[src/rtl/alu_mc_pkg.sv]
// Shared definitions for the multi-cycle ALU: opcode encodings (same 5-bit
// values as the combinational ALU, plus UDIV), FSM state enum and flag struct.
// UDIV is only executed when ALU_MC_DIV_EN is defined.
package alu_pkg;

    localparam logic [4:0] OP_AND  = 5'd0;
    localparam logic [4:0] OP_EOR  = 5'd1;
    localparam logic [4:0] OP_SUB  = 5'd2;
    localparam logic [4:0] OP_RSB  = 5'd3;
    localparam logic [4:0] OP_ADD  = 5'd4;
    localparam logic [4:0] OP_ADC  = 5'd5;
    localparam logic [4:0] OP_SBC  = 5'd6;
    localparam logic [4:0] OP_TST  = 5'd7;
    localparam logic [4:0] OP_CMP  = 5'd8;
    localparam logic [4:0] OP_CMN  = 5'd9;
    localparam logic [4:0] OP_ORR  = 5'd10;
    localparam logic [4:0] OP_MOV  = 5'd11;
    localparam logic [4:0] OP_BIC  = 5'd12;
    localparam logic [4:0] OP_MVN  = 5'd13;
    localparam logic [4:0] OP_NEG  = 5'd14;
    localparam logic [4:0] OP_MUL  = 5'd15;
    localparam logic [4:0] OP_UDIV = 5'd20;

    typedef enum logic [1:0] {
        IDLE = 2'd0,
        MUL  = 2'd1,
        DIV  = 2'd2,
        DONE = 2'd3
    } state_t;

    typedef struct packed {
        logic n;
        logic z;
        logic c;
        logic v;
    } flags_t;

endpackage

[src/rtl/alu_mc_iter.sv]
// Iterative engine for alu_mc: shift-add multiplier and (with ALU_MC_DIV_EN)
// restoring divider sharing one step counter and the acc/a/b registers.
// 'start' loads the operands; one bit is processed per cycle for WIDTH
// cycles. 'done' is high during the final step and 'res' then carries the
// value that step produces, so the caller can capture it on that edge.
module alu_mc_iter #(
    parameter int WIDTH = 32
) (
    input  logic             clk,
    input  logic             rst_n,
    input  logic             start,
`ifdef ALU_MC_DIV_EN
    input  logic             div_mode,
`endif
    input  logic [WIDTH-1:0] op_a,
    input  logic [WIDTH-1:0] op_b,
    output logic             done,
    output logic [WIDTH-1:0] res
);

    localparam int CW = $clog2(WIDTH);

    logic             busy_q;
    logic [CW-1:0]    cnt_q;
    logic [WIDTH-1:0] acc_q;   // product (MUL) or partial remainder (DIV)
    logic [WIDTH-1:0] a_q;     // multiplicand (MUL) or dividend/quotient (DIV)
    logic [WIDTH-1:0] b_q;     // multiplier (MUL) or divisor (DIV)
    logic [WIDTH-1:0] mul_acc_n;

    // One shift-add step: add the multiplicand when the current multiplier bit is set
    always_comb begin
        mul_acc_n = b_q[0] ? (acc_q + a_q) : acc_q;
    end

`ifdef ALU_MC_DIV_EN
    logic             mode_q;
    logic [WIDTH:0]   rem_sh;
    logic [WIDTH+1:0] diff;
    logic             q_bit;
    logic [WIDTH-1:0] rem_n;
    logic [WIDTH-1:0] quo_n;

    // One restoring step: shift in the next dividend bit, keep the subtraction if no borrow
    always_comb begin
        rem_sh = {acc_q, a_q[WIDTH-1]};
        diff   = {1'b0, rem_sh} - {2'b00, b_q};
        q_bit  = ~diff[WIDTH+1];
        rem_n  = q_bit ? diff[WIDTH-1:0] : rem_sh[WIDTH-1:0];
        quo_n  = {a_q[WIDTH-2:0], q_bit};
    end

    assign res = mode_q ? quo_n : mul_acc_n;
`else
    assign res = mul_acc_n;
`endif

    assign done = busy_q && (cnt_q == CW'(WIDTH - 1));

    // Operand load on start, then one iteration per cycle until the last step
    always_ff @(posedge clk or negedge rst_n) begin
        if (!rst_n) begin
            busy_q <= 1'b0;
            cnt_q  <= '0;
            acc_q  <= '0;
            a_q    <= '0;
            b_q    <= '0;
`ifdef ALU_MC_DIV_EN
            mode_q <= 1'b0;
`endif
        end else if (start) begin
            busy_q <= 1'b1;
            cnt_q  <= '0;
            acc_q  <= '0;
            a_q    <= op_a;
            b_q    <= op_b;
`ifdef ALU_MC_DIV_EN
            mode_q <= div_mode;
`endif
        end else if (busy_q) begin
            cnt_q <= cnt_q + 1'b1;
            if (done) begin
                busy_q <= 1'b0;
            end
`ifdef ALU_MC_DIV_EN
            if (mode_q) begin
                acc_q <= rem_n;
                a_q   <= quo_n;
            end else begin
                acc_q <= mul_acc_n;
                a_q   <= a_q << 1;
                b_q   <= b_q >> 1;
            end
`else
            acc_q <= mul_acc_n;
            a_q   <= a_q << 1;
            b_q   <= b_q >> 1;
`endif
        end
    end

endmodule

[src/rtl/alu_mc.sv]
// Registered multi-cycle ALU. Single-cycle ops deliver a result one cycle
// after accept; MUL (and UDIV when ALU_MC_DIV_EN is defined) take WIDTH+1.
// Handshake: a request is taken on in_valid && in_ready, a result leaves on
// out_valid && out_ready; result and flags hold while out_valid && !out_ready,
// and in DONE a new request may be taken in the same cycle the result leaves.
module alu_mc #(
    parameter int WIDTH = 32,
    parameter int OPW   = 5
) (
    input  logic             clk,
    input  logic             rst_n,
    input  logic             in_valid,
    output logic             in_ready,
    input  logic [OPW-1:0]   alu_op,
    input  logic [WIDTH-1:0] operand_a,
    input  logic [WIDTH-1:0] operand_b,
    input  logic             carry_in,
    output logic             out_valid,
    input  logic             out_ready,
    output logic [WIDTH-1:0] result,
    output logic             carry_out,
    output logic             zero_flag,
    output logic             negative_flag,
    output logic             overflow_flag
);

    import alu_pkg::*;

    localparam int MSB = WIDTH - 1;

    state_t           state_q, state_n, tgt;
    logic             rdy_q;
    logic [WIDTH-1:0] result_q, sc_res, iter_res;
    flags_t           flags_q, sc_flags, iter_flags;
    logic [WIDTH:0]   sum;
    logic             accept, is_mul, is_div, is_iter, iter_done, div_zero;

    assign in_ready = rdy_q && ((state_q == IDLE) || (state_q == DONE && out_ready));
    assign accept   = in_valid && in_ready;
    assign is_mul   = (alu_op == OP_MUL);
`ifdef ALU_MC_DIV_EN
    assign is_div   = (alu_op == OP_UDIV);
`else
    assign is_div   = 1'b0;
`endif
    assign is_iter  = is_mul || is_div;

    assign out_valid     = (state_q == DONE);
    assign result        = result_q;
    assign negative_flag = flags_q.n;
    assign zero_flag     = flags_q.z;
    assign carry_out     = flags_q.c;
    assign overflow_flag = flags_q.v;

    // Single-cycle datapath and flags, evaluated on the live request
    always_comb begin
        sum        = '0;
        sc_res     = '0;
        sc_flags   = '0;
        case (alu_op)
            OP_AND, OP_TST: sc_res = operand_a & operand_b;
            OP_EOR:         sc_res = operand_a ^ operand_b;
            OP_ORR:         sc_res = operand_a | operand_b;
            OP_MOV:         sc_res = operand_b;
            OP_BIC:         sc_res = operand_a & ~operand_b;
            OP_MVN:         sc_res = ~operand_b;
            OP_NEG:         sc_res = '0 - operand_a;
            OP_ADD, OP_CMN, OP_ADC: begin
                sum = {1'b0, operand_a} + {1'b0, operand_b}
                    + {{WIDTH{1'b0}}, (alu_op == OP_ADC) ? carry_in : 1'b0};
                sc_res     = sum[MSB:0];
                sc_flags.c = sum[WIDTH];
                sc_flags.v = (operand_a[MSB] == operand_b[MSB]) && (sc_res[MSB] != operand_a[MSB]);
            end
            OP_SUB, OP_CMP, OP_SBC: begin
                // a - b - !cin is a + ~b + cin; plain subtract uses cin = 1
                sum = {1'b0, operand_a} + {1'b0, ~operand_b}
                    + {{WIDTH{1'b0}}, (alu_op == OP_SBC) ? carry_in : 1'b1};
                sc_res     = sum[MSB:0];
                sc_flags.c = sum[WIDTH];
                sc_flags.v = (operand_a[MSB] != operand_b[MSB]) && (sc_res[MSB] != operand_a[MSB]);
            end
            OP_RSB: begin
                sum = {1'b0, operand_b} + {1'b0, ~operand_a} + {{WIDTH{1'b0}}, 1'b1};
                sc_res     = sum[MSB:0];
                sc_flags.c = sum[WIDTH];
                sc_flags.v = (operand_b[MSB] != operand_a[MSB]) && (sc_res[MSB] != operand_b[MSB]);
            end
            default:        sc_res = '0;
        endcase
        sc_flags.n = sc_res[MSB];
        sc_flags.z = (sc_res == '0);
    end

    // Flags for an iterative result; V marks a divide by zero
    always_comb begin
        iter_flags   = '0;
        iter_flags.n = iter_res[MSB];
        iter_flags.z = (iter_res == '0);
        iter_flags.v = div_zero;
    end

    // Destination state for an accepted request
    always_comb begin
        tgt = DONE;
        if (is_mul) begin
            tgt = MUL;
        end else if (is_div) begin
            tgt = DIV;
        end
    end

    // Next-state logic
    always_comb begin
        state_n = state_q;
        case (state_q)
            IDLE:     if (accept) state_n = tgt;
            MUL, DIV: if (iter_done) state_n = DONE;
            DONE:     if (out_ready) state_n = accept ? tgt : IDLE;
            default:  state_n = IDLE;
        endcase
    end

    // State, ready enable and output registers
    always_ff @(posedge clk or negedge rst_n) begin
        if (!rst_n) begin
            state_q  <= IDLE;
            rdy_q    <= 1'b0;
            result_q <= '0;
            flags_q  <= '0;
        end else begin
            state_q <= state_n;
            rdy_q   <= 1'b1;
            if (accept && !is_iter) begin
                result_q <= sc_res;
                flags_q  <= sc_flags;
            end else if (iter_done && (state_q == MUL || state_q == DIV)) begin
                result_q <= iter_res;
                flags_q  <= iter_flags;
            end
        end
    end

`ifdef ALU_MC_DIV_EN
    logic dz_q;
    assign div_zero = dz_q;

    // Remember a zero divisor at accept for the V flag
    always_ff @(posedge clk or negedge rst_n) begin
        if (!rst_n) begin
            dz_q <= 1'b0;
        end else if (accept) begin
            dz_q <= is_div && (operand_b == '0);
        end
    end
`else
    assign div_zero = 1'b0;
`endif

    alu_mc_iter #(.WIDTH(WIDTH)) u_iter (
        .clk      (clk),
        .rst_n    (rst_n),
        .start    (accept && is_iter),
`ifdef ALU_MC_DIV_EN
        .div_mode (is_div),
`endif
        .op_a     (operand_a),
        .op_b     (operand_b),
        .done     (iter_done),
        .res      (iter_res)
    );

endmodule

[config.mk]
export PLATFORM = ihp-sg13g2
export DESIGN_NAME = alu_mc
export DESIGN_NICKNAME = d
export VERILOG_FILES = /design/src/rtl/alu_mc_pkg.sv /design/src/rtl/alu_mc_iter.sv /design/src/rtl/alu_mc.sv
export SDC_FILE = /design/constraint.sdc
export NUM_CORES = 1
export LEC_CHECK = 0
export ABC_AREA = 0
export BUFFER_PORTS_ARGS = -buffer_cell sg13g2_buf_2
export CORE_MARGIN = 25
export CORE_UTILIZATION = 54
export DETAILED_ROUTE_END_ITERATION = 16
export PLACE_DENSITY = 0.72
export SYNTH_ARGS = -nofsm -noshare
export SYNTH_HDL_FRONTEND = slang
export SYNTH_SLANG_ARGS = --single-unit
[constraint.sdc]
create_clock -name clk -period 3.15 [get_ports clk]
set_input_delay 0.63 -clock clk [delete_from_list [all_inputs] [get_ports clk]]
set_output_delay 0.63 -clock clk [all_outputs]
set_load 0.05 [all_outputs]
## After elaboration in Yosys (flattened, before gate mapping)

Index checks and enable logic that the tools add are counted.

- Latch bits: 0
- Register bits after elaboration: 141
- Output and inout bits: 38
- Input port bits: 74
- Bits in writable memories: 0
- Word-level logic and storage cells: 105
- Memory bits (read-only): 0
- Memories kept: 0

- Reduce and logical (&&, ||, !) cells: 24
- Divide/modulo/power cells: 0
- Eq/ne operators: 28
- Bitwise operators: 6
- $add $sub $neg: 9
- Shift operators: 0
- Mux-type cells: 26
- Multipliers: 0
- $lt $le $gt $ge: 0

Operators with widths:

| kind | number |
|---|---|
| case mux 32 bit (10 select lines) | 1 |
| two-way mux 32 bit | 9 |
| adder 32 x 32 -> 33 bit | 3 |
| adder 33 x 1 -> 33 bit | 2 |
| AND 32 bit | 2 |
| logical NOT 32 bit | 2 |
| inverter 32 bit | 2 |
| equality test 5 x 4 -> 1 bit (second input constant) | 8 |
| adder 33 x 1 -> 33 bit (second input constant) | 1 |
| adder 32 bit | 1 |
| OR 32 bit | 1 |
| subtractor 1 x 32 -> 32 bit (first input constant) | 1 |
| bitwise XOR 32 bit | 1 |
| equality test 5 x 3 -> 1 bit (second input constant) | 4 |
| case mux 2 bit (3 select lines) | 2 |
| equality test 5 x 2 -> 1 bit (second input constant) | 2 |
| logical AND 1 bit | 10 |
| two-way mux 2 bit | 5 |
| two-way mux 5 bit | 2 |
| two-way mux 4 bit | 2 |
| OR reduction 3 bit | 2 |
| adder 5 x 1 -> 5 bit (second input constant) | 1 |
| equality test 5 x 1 -> 1 bit (second input constant) | 1 |
| equality test 5 bit (second input constant) | 1 |
| 14 further kinds | 27 |

## Logic depth before layout (Yosys ltp)

Gate-level depths: netlist of the first run.

- Depth after elaboration: 8
- Depth in mapped cells: 22
- Mapped depth without buffers: 15

## Cells and area by module

Synthesis of the first run repeated with hierarchy kept, for this count alone.

- Cell total of the unflattened synthesis: 2946
- Area, all modules: 34409.2 um2

Modules (own cells, without submodules):

| module | instances | seq. area each (um2) | area an instance (um2) | cells each |
|---|---|---|---|---|
| alu_mc | 1 | 1861.6 | 21645.1 | 2016 |
| alu_mc_iter | 1 | 4996.9 | 12764.0 | 930 |

## Worst setup path after synthesis of the first run

OpenSTA, ideal clock, no wires.

- Path type: input -> register
- From: in out_ready
- To: reg flags_q (netlist bit zero_flag)
- Arrival time: 2.851 ns
- Slack: 0.171 ns
- Required time: 3.022 ns
- Setup time: 0.128 ns
- Stages: 17
- Cells stage by stage: nand3_1 -> a21oi_1 -> nand2_1 -> nor2b_1 -> buf_2 -> a21oi_1 -> mux2_1 -> buf_1 -> nand3b_1 -> nor4_1 -> nand4_1 -> nor4_1 -> nand4_1 -> or4_1 -> nor4_1 -> nand3b_1 -> o21ai_1

- Word-level cells in the longest chain between the ends: 6

Ends and longest elaborated chain:

| what | RTL line | text |
|---|---|---|
| from (decl) | alu_mc.sv:19 | `input logic out_ready,` |
| logical AND 1 bit * | alu_mc.sv:38 | `assign in_ready = rdy_q && ((state_q == IDLE) \|\| (state_q == DONE && out_ready));` |
| logical OR 1 bit * | alu_mc.sv:38 |  |
| logical AND 1 bit * | alu_mc.sv:38 |  |
| via in_ready | alu_mc.sv:13 | `output logic in_ready,` |
| logical AND 1 bit * | alu_mc.sv:39 | `assign accept = in_valid && in_ready;` |
| logical AND 1 bit * | alu_mc.sv:134 | `if (accept && !is_iter) begin` |
| two-way mux 4 bit or nonzero test 2 bit (tied branches) | n/a |  |
| to (signal assigned) | alu_mc.sv:136 | `flags_q <= sc_flags;` |
| to (signal assigned) | alu_mc.sv:139 | `flags_q <= iter_flags;` |
| to (decl) | alu_mc.sv:34 | `flags_t flags_q, sc_flags, iter_flags;` |

The timed path passes the listed nets; every way through them passes the cells marked *.
A chain may end at the register's enable or synchronous reset.

## Worst setup path in the final report of the first run

- From: in operand_b[2]
- To: reg flags_q (netlist bit zero_flag)

- Word-level cells in the longest chain between the ends: 6

Ends and longest elaborated chain:

| what | RTL line | text |
|---|---|---|
| from (decl) | alu_mc.sv:16 | `input logic [WIDTH-1:0] operand_b,` |
| inverter 32 bit | alu_mc.sv:65, alu_mc.sv:66, alu_mc.sv:77 |  |
| adder 32 x 32 -> 33 bit | alu_mc.sv:77 | `sum = {1'b0, operand_a} + {1'b0, ~operand_b}` |
| adder 33 x 1 -> 33 bit | alu_mc.sv:78 | `+ {{WIDTH{1'b0}}, (alu_op == OP_SBC) ? carry_in : 1'b1};` |
| case mux 32 bit (10 select lines) * | alu_mc.sv:60 | `case (alu_op)` |
| logical NOT 32 bit * | alu_mc.sv:92 | `sc_flags.z = (sc_res == '0);` |
| two-way mux 4 bit * | alu_mc.sv:134 |  |

Mark *: on every way between the ends. The rest lies on a longest branch, timed or not.

==> flow_summary_export.csv, run 1 <==
group,metric,value,unit
outcome,status,"finished, violations left",
outcome,violations,"max-fanout violations",
critical_path,max_stage_delay,0.23,ns
clock_tree,numCtsBuffers,49,
min_path,hold_depth,2,
finish,antenna_cells,0,
clock_tree,htreeDepth,5,
critical_path,crit_path_top_delay_cell,"a221oi_1",
pwr,swShare,0.362,
die,die_w,297,µm
critical_path,critical_path_depth,21,
placed_design,dpl-instance-area,0.0360,mm²
synthesis,synth_cell_types,37,
job,drv_cap,0,
timing,hold_ws,0.283,ns
finish,fin_area,0.0379,mm²
timing,fin_skew,0.0142,ns
critical_path,required,3.39,ns
grt,grt_max_degree,17,
critical_path,arrival,3.28,ns
synthesis,ys_seq_area_frac,0.208,
critical_path,crit_family,"simple AND/OR/NAND/NOR gates",
finish,area_growth,14.8,%
synthesis,synth-seq-cells,140,
synthesis,postSynthCellCount,2874,
synthesis,synth_nets,2948,
placed_design,dpl.hpwl,76700,µm
critical_path,critical_path_buf_inv_count,7,
critical_path,crit_path_end_kind,"flop",
die,io_pins,112,
critical_path,ff2ff_setup_slack,0.19,ns
timing,hold_viol,0,
clock_tree,clk_pin_slew,0.03,ns
critical_path,cp_cell_sequence,"buf_2 -> buf_1 -> inv_1 -> o21ai_1 -> o21ai_1 -> or2_1 -> a221oi_1 -> buf_8 -> o21ai_1 -> a21o_1 -> and4_1 -> nor4_1 -> buf_2 -> nand4_1 -> nor4_1 -> buf_2 -> nand4_1 -> buf_2 -> nor4_2 -> a22oi_1 -> o21ai_1",
grt,grt_pass1_wl,144000,µm
placed_design,place_ws,-0.366,ns
routing,via_per_inst,6.77,
critical_path,cp_max_fo,7,
grt,antenna_found_initial,0,
routing,dr_total_vias,22800,
timing,period_minus_slack,3.04,ns
timing,layout_setup_ws,0.110,ns
critical_path,worstSetupPathType,"in2reg",
timing,finalMaxSlewViolations,0,
routing,drc,0,
min_path,hold_class,"reg2reg",
pwr,internal_power,0.00668,W
clock_tree,clock_latency,0.37,ns
routing,drt_wl_total,93200,µm
critical_path,start_kind,"primary input",
routing,wire_per_inst,27.6,µm
grt,grt-ovfl-total,0,
die,start_util,0.545,
die,die_h,297,µm
timing,slew_headroom,0.841,
routing,dr.pass1.iters,5,
synthesis,ys_dominant_reg_cell,"dfrbpq_1",
routing,antenna_left,0,
timing,fmax,329,MHz
clock_tree,tritoncts,"done",
pwr,pwr-share-comb,0.417,
synthesis,syn-mean-instance-area,11.5,µm²
clock_tree,cts_root_buf,"buf_8",
placed_design,io_buffers,111,
pwr,switchingPower,0.00379,W
pwr,static-leakage-power,1620,nW
clock_tree,postCtsHoldBufs,0,
placed_design,place.gp.congestion,0.578,
clock_tree,cts_buffer_depth,3,
die,row_count,65,
timing,min_period_over_period,0.965,
pwr,seqPwrFrac,0.374,
pwr,peakVddDrop,6100,µV
clock_tree,clock-sinks,140,
finish,drive_above_1_share,0.0878,
die,die_area,0.0884,mm²
grt,grt_pass1_vias,21500,
synthesis,syn-cell-area,0.0330,mm²
finish,nets,3437,
routing,drt-initial-drc-count,1913,
timing,setup_viol,0,
timing,timing.setup.tns,0,ns
timing,drv_fanout,1,
pwr,pwr-share-clk,0.209,
die,core_area,0.0606,mm²
pwr,power,0.0105,W
timing,worst_pin_slew,0.398,ns
synthesis,yosysWarnings,1,
pwr,powerDensity,276,mW/mm²
die,taps,0,
grt,track_usage,0.134,
critical_path,r2r_cells,16,
==> synthesized netlist by cell type (3+ instances only) <==
cell	instances	area share
a21o_1	73	0.028
a21oi_1	222	0.061
a21oi_2	4	0.0018
a221oi_1	86	0.038
a22oi_1	67	0.022
and2_1	59	0.016
and3_1	29	0.011
and4_1	10	0.0044
buf_1	289	0.064
buf_2	79	0.022
buf_4	30	0.013
buf_8	4	0.0029
dfrbpq_1	140	0.21
inv_1	91	0.015
inv_2	5	0.0011
mux2_1	71	0.039
nand2_1	301	0.066
nand2b_1	56	0.015
nand3_1	101	0.028
nand3b_1	22	0.0085
nand4_1	55	0.018
nor2_1	286	0.063
nor2b_1	46	0.013
nor3_1	99	0.027
nor3_2	3	0.0015
nor4_1	38	0.013
nor4_2	7	0.0046
o21ai_1	362	0.099
or2_1	49	0.013
or3_1	24	0.0092
or4_1	15	0.0066
xnor2_1	88	0.039
xor2_1	57	0.025
==> cell families after synthesis <==
| family | Yosys count | synth area share |
|---|---|---|
| muxes | 71 | 0.0390 |
| DFF | 140 | 0.208 |
| other | 1 | 0.000220 |
| and+or+nand+nor | 1203 | 0.319 |
| AOI/OAI and AO/OA | 814 | 0.250 |
| xor gates and xnor gates | 145 | 0.0637 |
| buffers and inverters | 500 | 0.120 |
==> layer usage <==
metal / routed length, µm / up-vias / part of all wire / global-route usage
Metal5: 551 / - / 0.0059 / 0.000425
Metal1: - / 11000 / - / -
Metal3: 42800 / 1445 / 0.46 / 0.223
Metal2: 41600 / 10300 / 0.45 / 0.315
Metal4: 8190 / 62 / 0.088 / 0.00848
==> power groups by stage <==
stage | Combinational [W] | Sequential, W | Clock, W
finish | 0.00436 | 0.00391 | 0.00219
detailed placement | 0.00419 | 0.00392 | 0
global placement | 0.00407 | 0.00389 | 0
CTS | 0.00424 | 0.00391 | 0.00220
floorplan | 0.00317 | 0.00390 | 0
global route | 0.00474 | 0.00399 | 0.00229
==> tightest hold or removal path, cell delays in order, from the launching register on <==
cell,delay (ns)
dfrbpq_1,0.18
nand2_1,0.04
nand2_1,0.04
==> sequential cells by signal, summed over array words and instances (netlist names) <==
signal and flops:
carry_out 1, overflow_flag 1, rdy_q 1, result 32, state_q 2, u_iter.a_q 32
u_iter.acc_q 32, u_iter.b_q 32, u_iter.busy_q 1, u_iter.cnt_q 5, zero_flag 1
==> layout by cell type, fill, tap and decap left out, types with 28 or more instances in the layout <==
cell,n
nand2b_1,56
a22oi_1,67
nand4_1,55
a21o_1,73
nand2_1,296
buf_2,188
mux2_1,71
or2_1,49
a21oi_1,220
inv_1,103
and2_1,59
dfrbpq_1,140
and3_1,28
nor3_1,97
a221oi_1,86
nor4_1,29
nor2_1,285
xor2_1,57
o21ai_1,362
buf_8,40
xnor2_1,88
nand3_1,101
buf_1,642
nor2b_1,44
==> path summary, 6_finish.rpt <==
| kind | from | end |
|---|---|---|
| setup / recovery | operand_b[2] | zero_flag |
| hold / removal | result[10] | result[10] |
| setup reg to reg | u_iter.acc_q[11] | zero_flag |
| hold reg to reg | result[10] | result[10] |
| max in group asynchronous | rst_n | u_iter.b_q[8] |
| min in group asynchronous | rst_n | u_iter.a_q[28] |
==> cell type report <==
type,count,area (µm²)
Clock buffer,49,1500
Tie cell,1,7.26
Inverter,96,532
Sequential cell,140,6860
Multi-Input combinational cell,2233,22400
Clock inverter,12,65.3
Fill cell,3344,22700
Timing Repair Buffer,842,6600
==> per-stage QoR <==
step / utilization / std cells
2_1_floorplan: - / 2874
3_3_place_gp: 0.594 / 3291
3_5_place_dp: 0.594 / 3291
4_1_cts: 0.620 / 3352
5_1_grt: 0.626 / 3373
6_report: 0.626 / 3373
==> timing repair <==
action	CTS	global route
setup buffers	0	21
gates resized for setup	0	28
setup endpoints to repair	0	5
endpoints found under the hold margin	0	0
Note: power is estimated with default switching activity, not from simulation.
==> inputs of run 2 (changes only) <==
Settings changed: SLEW_MARGIN set to 30.
Clock period 3.15 ns to 3.71 ns, I/O delays scaled along.
==> run 2 against run 1 <==
  * The run still ends with max-fanout violations unresolved
  * Design area down 8.4%
  * Core utilization down 5.2 points
  * Global-route usage down 0.51 points
  * Register-to-register slack improved by 0.18 ns
  * Routed wire length shrank 3.5%
  * Combinational power down 20%
  * Critical path depth is 2 lower
  * Largest power group unchanged
  * Via count decreased by 6.4%
  * Largest cell class unchanged
==> flow_summary_export.csv, run 2 (synthesized netlist as in run 1, its figures left out) <==
group,metric,value,unit
outcome,status,"finished, violations left",
outcome,violations,"max-fanout violations",
finish,multi_input_comb_area,0.0222,mm²
die,core_area,0.0606,mm²
pwr,seqPwrFrac,0.383,
finish,nFillCells,3564,
clock_tree,clock_latency,0.37,ns
finish,seqCellArea,0.00686,mm²
finish,final_cells,2993,
routing,drc,0,
die,die_area,0.0884,mm²
placed_design,dp_cells,2930,
pwr,pwr-share-comb,0.402,
timing,hold_viol,0,
die,row_count,65,
clock_tree,htreeDepth,5,
critical_path,critical_path_depth,19,
finish,final_cell_mix,"o21ai_1, buf_1, nand2_1",
critical_path,max_stage_delay,0.32,ns
min_path,hold_depth,2,
pwr,internal_power,0.00555,W
pwr,peakVddDrop,6800,µV
clock_tree,tritoncts,"done",
grt,grt_max_degree,17,
timing,timing.setup.tns,0,ns
critical_path,worstSetupPathType,"in2reg",
critical_path,required,3.95,ns
clock_tree,cts_root_buf,"buf_8",
critical_path,r2r_cells,15,
finish,area_growth,5.22,%
routing,antenna_left,0,
pwr,pwr-share-clk,0.215,
routing,dr_total_vias,21400,
timing,period_minus_slack,3.46,ns
finish,drive_above_1_share,0.0665,
timing,drv_fanout,1,
timing,slew_headroom,0.750,
critical_path,arrival,3.70,ns
clock_tree,clk_pin_slew,0.02,ns
placed_design,dpl.hpwl,73700,µm
timing,worst_pin_slew,0.626,ns
timing,fin_skew,0.0139,ns
critical_path,crit_family,"simple AND/OR/NAND/NOR gates",
grt,antenna_found_initial,0,
routing,wire_per_inst,30.1,µm
die,start_util,0.545,
finish,nets,3057,
routing,via_per_inst,7.14,
finish,antenna_cells,0,
timing,fmax,289,MHz
placed_design,io_buffers,111,
pwr,swShare,0.361,
die,die_h,297,µm
critical_path,start_kind,"primary input",
routing,drt-initial-drc-count,2142,
die,io_pins,112,
timing,finalMaxSlewViolations,0,
grt,grt_pass1_wl,138000,µm
die,die_w,297,µm
grt,track_usage,0.129,
grt,grt_pass1_vias,20300,
min_path,hold_class,"reg2reg",
clock_tree,postCtsHoldBufs,0,
critical_path,critical_path_buf_inv_count,4,
finish,final_common_cell,"o21ai_1",
finish,post-route-util,0.573,
critical_path,cp_max_fo,5,
clock_tree,cts_buffer_depth,3,
routing,drt_wl_total,90000,µm
critical_path,cp_cell_sequence,"buf_2 -> nand2b_1 -> buf_1 -> nor4_1 -> a21o_1 -> a221oi_1 -> nor3_1 -> o21ai_1 -> mux2_1 -> nand4_1 -> nor4_1 -> nand4_1 -> nor4_1 -> buf_1 -> nand4_1 -> buf_1 -> nor4_2 -> a22oi_1 -> o21ai_1",
critical_path,crit_path_end_kind,"flop",
routing,dr.pass1.iters,5,
timing,min_period_over_period,0.933,
clock_tree,numCtsBuffers,49,
clock_tree,clock-sinks,140,
critical_path,crit_path_top_delay_cell,"nand4_1",
pwr,switchingPower,0.00314,W
grt,grt-ovfl-total,0,
pwr,static-leakage-power,1770,nW
timing,rsz0062_at_grt,"no",
die,taps,0,
placed_design,place.gp.congestion,0.604,
job,drv_cap,0,
timing,setup_viol,0,
pwr,powerDensity,250,mW/mm²
[run 2: changes by cell type in the layout (fill, tap and decap cells not counted), sizes merged]
cell	before	now
buf	891	511
[run 2: per-stage QoR]
stage,total power (W),hold WS (ns),setup slack [ns],area (µm²)
final,0.00870,0.283,0.250,34800
after global routing,0.00915,0.295,0.0192,34800
after CTS,0.00864,0.284,0.286,34700
after detailed placement,0.00676,0.277,-0.111,33200
after global placement,0.00665,0.276,-0.0402,33200
after floorplan,0.00600,0.267,0.619,33000
[run 2: area by class of cell]
type | count | share of cell area
Clock buffer | 49 | 0.0433
Tie cell | 1 | 0.000209
Inverter | 96 | 0.0153
Clock inverter | 12 | 0.00188
Timing Repair Buffer | 462 | 0.103
Sequential cell | 140 | 0.197
Multi-Input combinational cell | 2233 | 0.639
[run 2: path summary, 6_finish.rpt]
| check | startpoint | end | slack [ns] |
|---|---|---|---|
| worst max register to register | u_iter.acc_q[11] | zero_flag | 0.37 |
| min in group asynchronous | rst_n | u_iter.acc_q[20] | 0.79 |
| worst max-delay path | alu_op[3] | zero_flag | 0.25 |
| worst min-delay path | result[10] | result[10] | 0.28 |
| worst min register to register | result[10] | result[10] | 0.28 |
| max in group asynchronous | rst_n | u_iter.b_q[3] | 2.23 |
[run 2: layer usage]
metal / GRT usage / wire (µm) / vias to the layer above
Metal1: - / - / 10200
Metal2: 0.301 / 40100 / 9814
Metal3: 0.217 / 41900 / 1255
Metal4: 0.00689 / 7370 / 85
Metal5: 0.000387 / 607 / -
[run 2: worst min-delay path, delay by kind of cell (launching register included)]
| kind | cells | cell delay (ns) |
|---|---|---|
| DFF | 1 | 0.17 |
| and+or+nand+nor | 2 | 0.07 |
[run 2: power by group through the flow]
stage | sequential [W] | clock, W | combinational, W
2_1_floorplan | 0.00331 | 0 | 0.00269
3_3_place_gp | 0.00332 | 0 | 0.00333
3_5_place_dp | 0.00334 | 0 | 0.00342
4_1_cts | 0.00332 | 0.00187 | 0.00344
5_1_grt | 0.00339 | 0.00195 | 0.00381
6_report | 0.00333 | 0.00187 | 0.00350
[run 2: what timing repair did]
action	CTS	global route
setup endpoints to repair	0	1
setup buffers	0	2
gates resized for setup	0	0
==> inputs of run 3 (changes only) <==
Settings changed: SYNTH_HIERARCHICAL set to 1.
==> run 3 against run 2 <==
  * The flow still finishes with violations (max-fanout violations)
  * Critical path type unchanged
  * Flip-flop and latch count is the same
  * Design area grew 2.6%
  * Highest routed layer unchanged
  * Die area rose by 3.5%
==> flow_summary_export.csv, run 3 <==
group,metric,value,unit
pwr,powerDensity,252,mW/mm²
clock_tree,postCtsSetupRepairBufs,0,
critical_path,worstSetupPathType,"in2reg",
synthesis,synth.top_cells.by_count,"nor2_1, o21ai_1, nand2_1, a21oi_1, buf_1",
routing,dr_total_vias,22600,
synthesis,synth_nets,3020,
routing,antenna_left,0,
clock_tree,htreeDepth,5,
synthesis,synth_cell_types,40,
clock_tree,cts_buffer_depth,3,
timing,fmax,294,MHz
placed_design,dp_cells,2997,
grt,track_usage,0.139,
clock_tree,post_cts_resized,0,
routing,via_per_inst,7.39,
synthesis,synth.top_cell.area_share,0.199,
critical_path,crit_path_top_delay_cell,"a221oi_1",
timing,period_minus_slack,3.40,ns
grt,grt_pass1_wl,151000,µm
timing,fin_skew,0.0305,ns
die,io_pins,112,
synthesis,ys_dominant_reg_cell,"dfrbpq_1",
outcome,status,"finished, violations left",
pwr,static-leakage-power,1860,nW
die,taps,0,
synthesis,postSynthCellCount,2946,
die,die_area,0.0915,mm²
critical_path,critical_path_buf_inv_count,3,
clock_tree,clock-sinks,140,
critical_path,cp_common_cell,"a221oi_1",
routing,drc,0,
die,core_area,0.0629,mm²
placed_design,place_ws,0.0759,ns
finish,drive_above_1_share,0.0713,
job,drv_cap,0,
synthesis,syn-mean-instance-area,11.7,µm²
timing,worst_pin_slew,0.987,ns
clock_tree,cts_root_buf,"buf_8",
critical_path,critical_path_depth,15,
synthesis,yosysWarnings,4,
timing,rsz0062_at_grt,"no",
finish,final_cells,3058,
clock_tree,postCtsHoldBufs,0,
outcome,violations,"max-fanout violations",
min_path,hold_depth,2,
timing,hold_viol,0,
clock_tree,clk_pin_slew,0.03,ns
finish,final_cell_mix,"nor2_1, o21ai_1, nand2_1",
routing,drt_wl_total,101000,µm
finish,fin_area,0.0356,mm²
clock_tree,clock_latency,0.39,ns
routing,wire_per_inst,33.1,µm
pwr,internal_power,0.00560,W
grt,antenna_found_initial,0,
critical_path,cp_cell_sequence,"buf_2 -> buf_1 -> nand2b_1 -> a221oi_1 -> a22oi_1 -> buf_1 -> a221oi_1 -> mux2_1 -> or2_1 -> a221oi_1 -> and4_1 -> nand4_1 -> nor4_2 -> nand4_1 -> o21ai_1",
placed_design,dpl.hpwl,82800,µm
routing,dr.pass1.iters,5,
critical_path,cp_max_fo,6,
timing,finalMaxSlewViolations,0,
timing,setup_viol,0,
pwr,seqPwrFrac,0.372,
die,die_w,302,µm
pwr,switchingPower,0.00337,W
finish,area_growth,3.59,%
timing,min_period_over_period,0.916,
placed_design,dpl-instance-area,0.0341,mm²
critical_path,start_kind,"primary input",
grt,grt-ovfl-total,0,
synthesis,synth-seq-cells,140,
critical_path,r2r_cells,18,
synthesis,synth_top_cell_by_area,"dfrbpq_1",
grt,grt_pass1_vias,21000,
pwr,pwr-share-comb,0.418,
critical_path,required,3.94,ns
critical_path,crit_family,"compound AO/OA/AOI/OAI gates",
timing,drv_fanout,1,
routing,drt-initial-drc-count,2336,
die,die_h,302,µm
synthesis,syn-cell-area,0.0344,mm²
clock_tree,tritoncts,"done",
placed_design,io_buffers,111,
pwr,peakVddDrop,5710,µV
pwr,pwr-share-clk,0.210,
grt,grt_max_degree,17,
finish,antenna_cells,0,
clock_tree,numCtsBuffers,49,
synthesis,synth.area.top_cells,"dfrbpq_1, o21ai_1, a21oi_1, nor2_1, nand2_1",
die,row_count,66,
timing,layout_setup_ws,0.311,ns
timing,hold_ws,0.309,ns
timing,timing.setup.tns,0,ns
pwr,swShare,0.376,
min_path,hold_class,"reg2reg",
die,start_util,0.547,
critical_path,arrival,3.63,ns
finish,nets,3122,
synthesis,ys_seq_area_frac,0.199,
critical_path,crit_path_end_kind,"flop",
critical_path,max_stage_delay,0.37,ns
placed_design,place.gp.congestion,0.614,
timing,slew_headroom,0.607,
==> run 3: kinds of logic (layout without fill, tap and decap cells) <==
| group | count (synthesis) | count (layout) | share of synthesized area |
|---|---|---|---|
| AO/OA/AOI/OAI | 786 | 786 | 0.233 |
| flip-flops | 140 | 140 | 0.199 |
| multiplexers | 60 | 60 | 0.0316 |
| AND/OR/NAND/NOR | 1305 | 1305 | 0.335 |
| buffers and inverters | 467 | 579 | 0.122 |
| XOR/XNOR | 187 | 187 | 0.0789 |
| other | 1 | 1 | 0.000211 |
==> run 3: final timing paths <==
check | start | end | slack (ns)
worst min-delay path | carry_out | carry_out | 0.31
worst max-delay path | operand_a[1] | zero_flag | 0.31
worst min register to register | carry_out | carry_out | 0.31
min in group asynchronous | rst_n | u_iter/cnt_q[2] | 0.61
max in group asynchronous | rst_n | result[4] | 2.16
worst max register to register | u_iter/acc_q[0] | zero_flag | 0.42
==> run 3: power groups by stage <==
stage	registers (W)	clock network (W)	logic, W
finish	0.00334	0.00188	0.00375
global route	0.00340	0.00198	0.00404
CTS	0.00333	0.00188	0.00366
detailed placement	0.00335	0	0.00362
global placement	0.00332	0	0.00355
floorplan	0.00333	0	0.00275
==> run 3: worst min-delay path: cells and delay by family, from the launching register on <==
family / cells / cell delay, ns
compound gates: 1 / 0.05
flops: 1 / 0.18
simple gates: 1 / 0.04
==> run 3: layout make-up <==
type | instances | area (µm²)
Inverter | 84 | 459
Clock buffer | 49 | 1500
Timing Repair Buffer | 434 | 3400
Fill cell | 3661 | 27200
Clock inverter | 12 | 65.3
Multi-Input combinational cell | 2338 | 23400
Sequential cell | 140 | 6860
Tie cell | 1 | 7.26
==> run 3: through the flow <==
stage / power [W] / utilization
floorplan: 0.00607 / -
global route: 0.00943 / 0.567
detailed placement: 0.00697 / 0.542
CTS: 0.00887 / 0.567
finish: 0.00897 / 0.567
global placement: 0.00687 / 0.542
==> run 3: per-layer routing <==
layer | up-vias | GRT usage | wire [µm]
Metal5 | - | 0.00285 | 1130
Metal4 | 100 | 0.0173 | 11000
Metal3 | 1479 | 0.228 | 46200
Metal2 | 10600 | 0.319 | 43000
Metal1 | 10500 | - | -
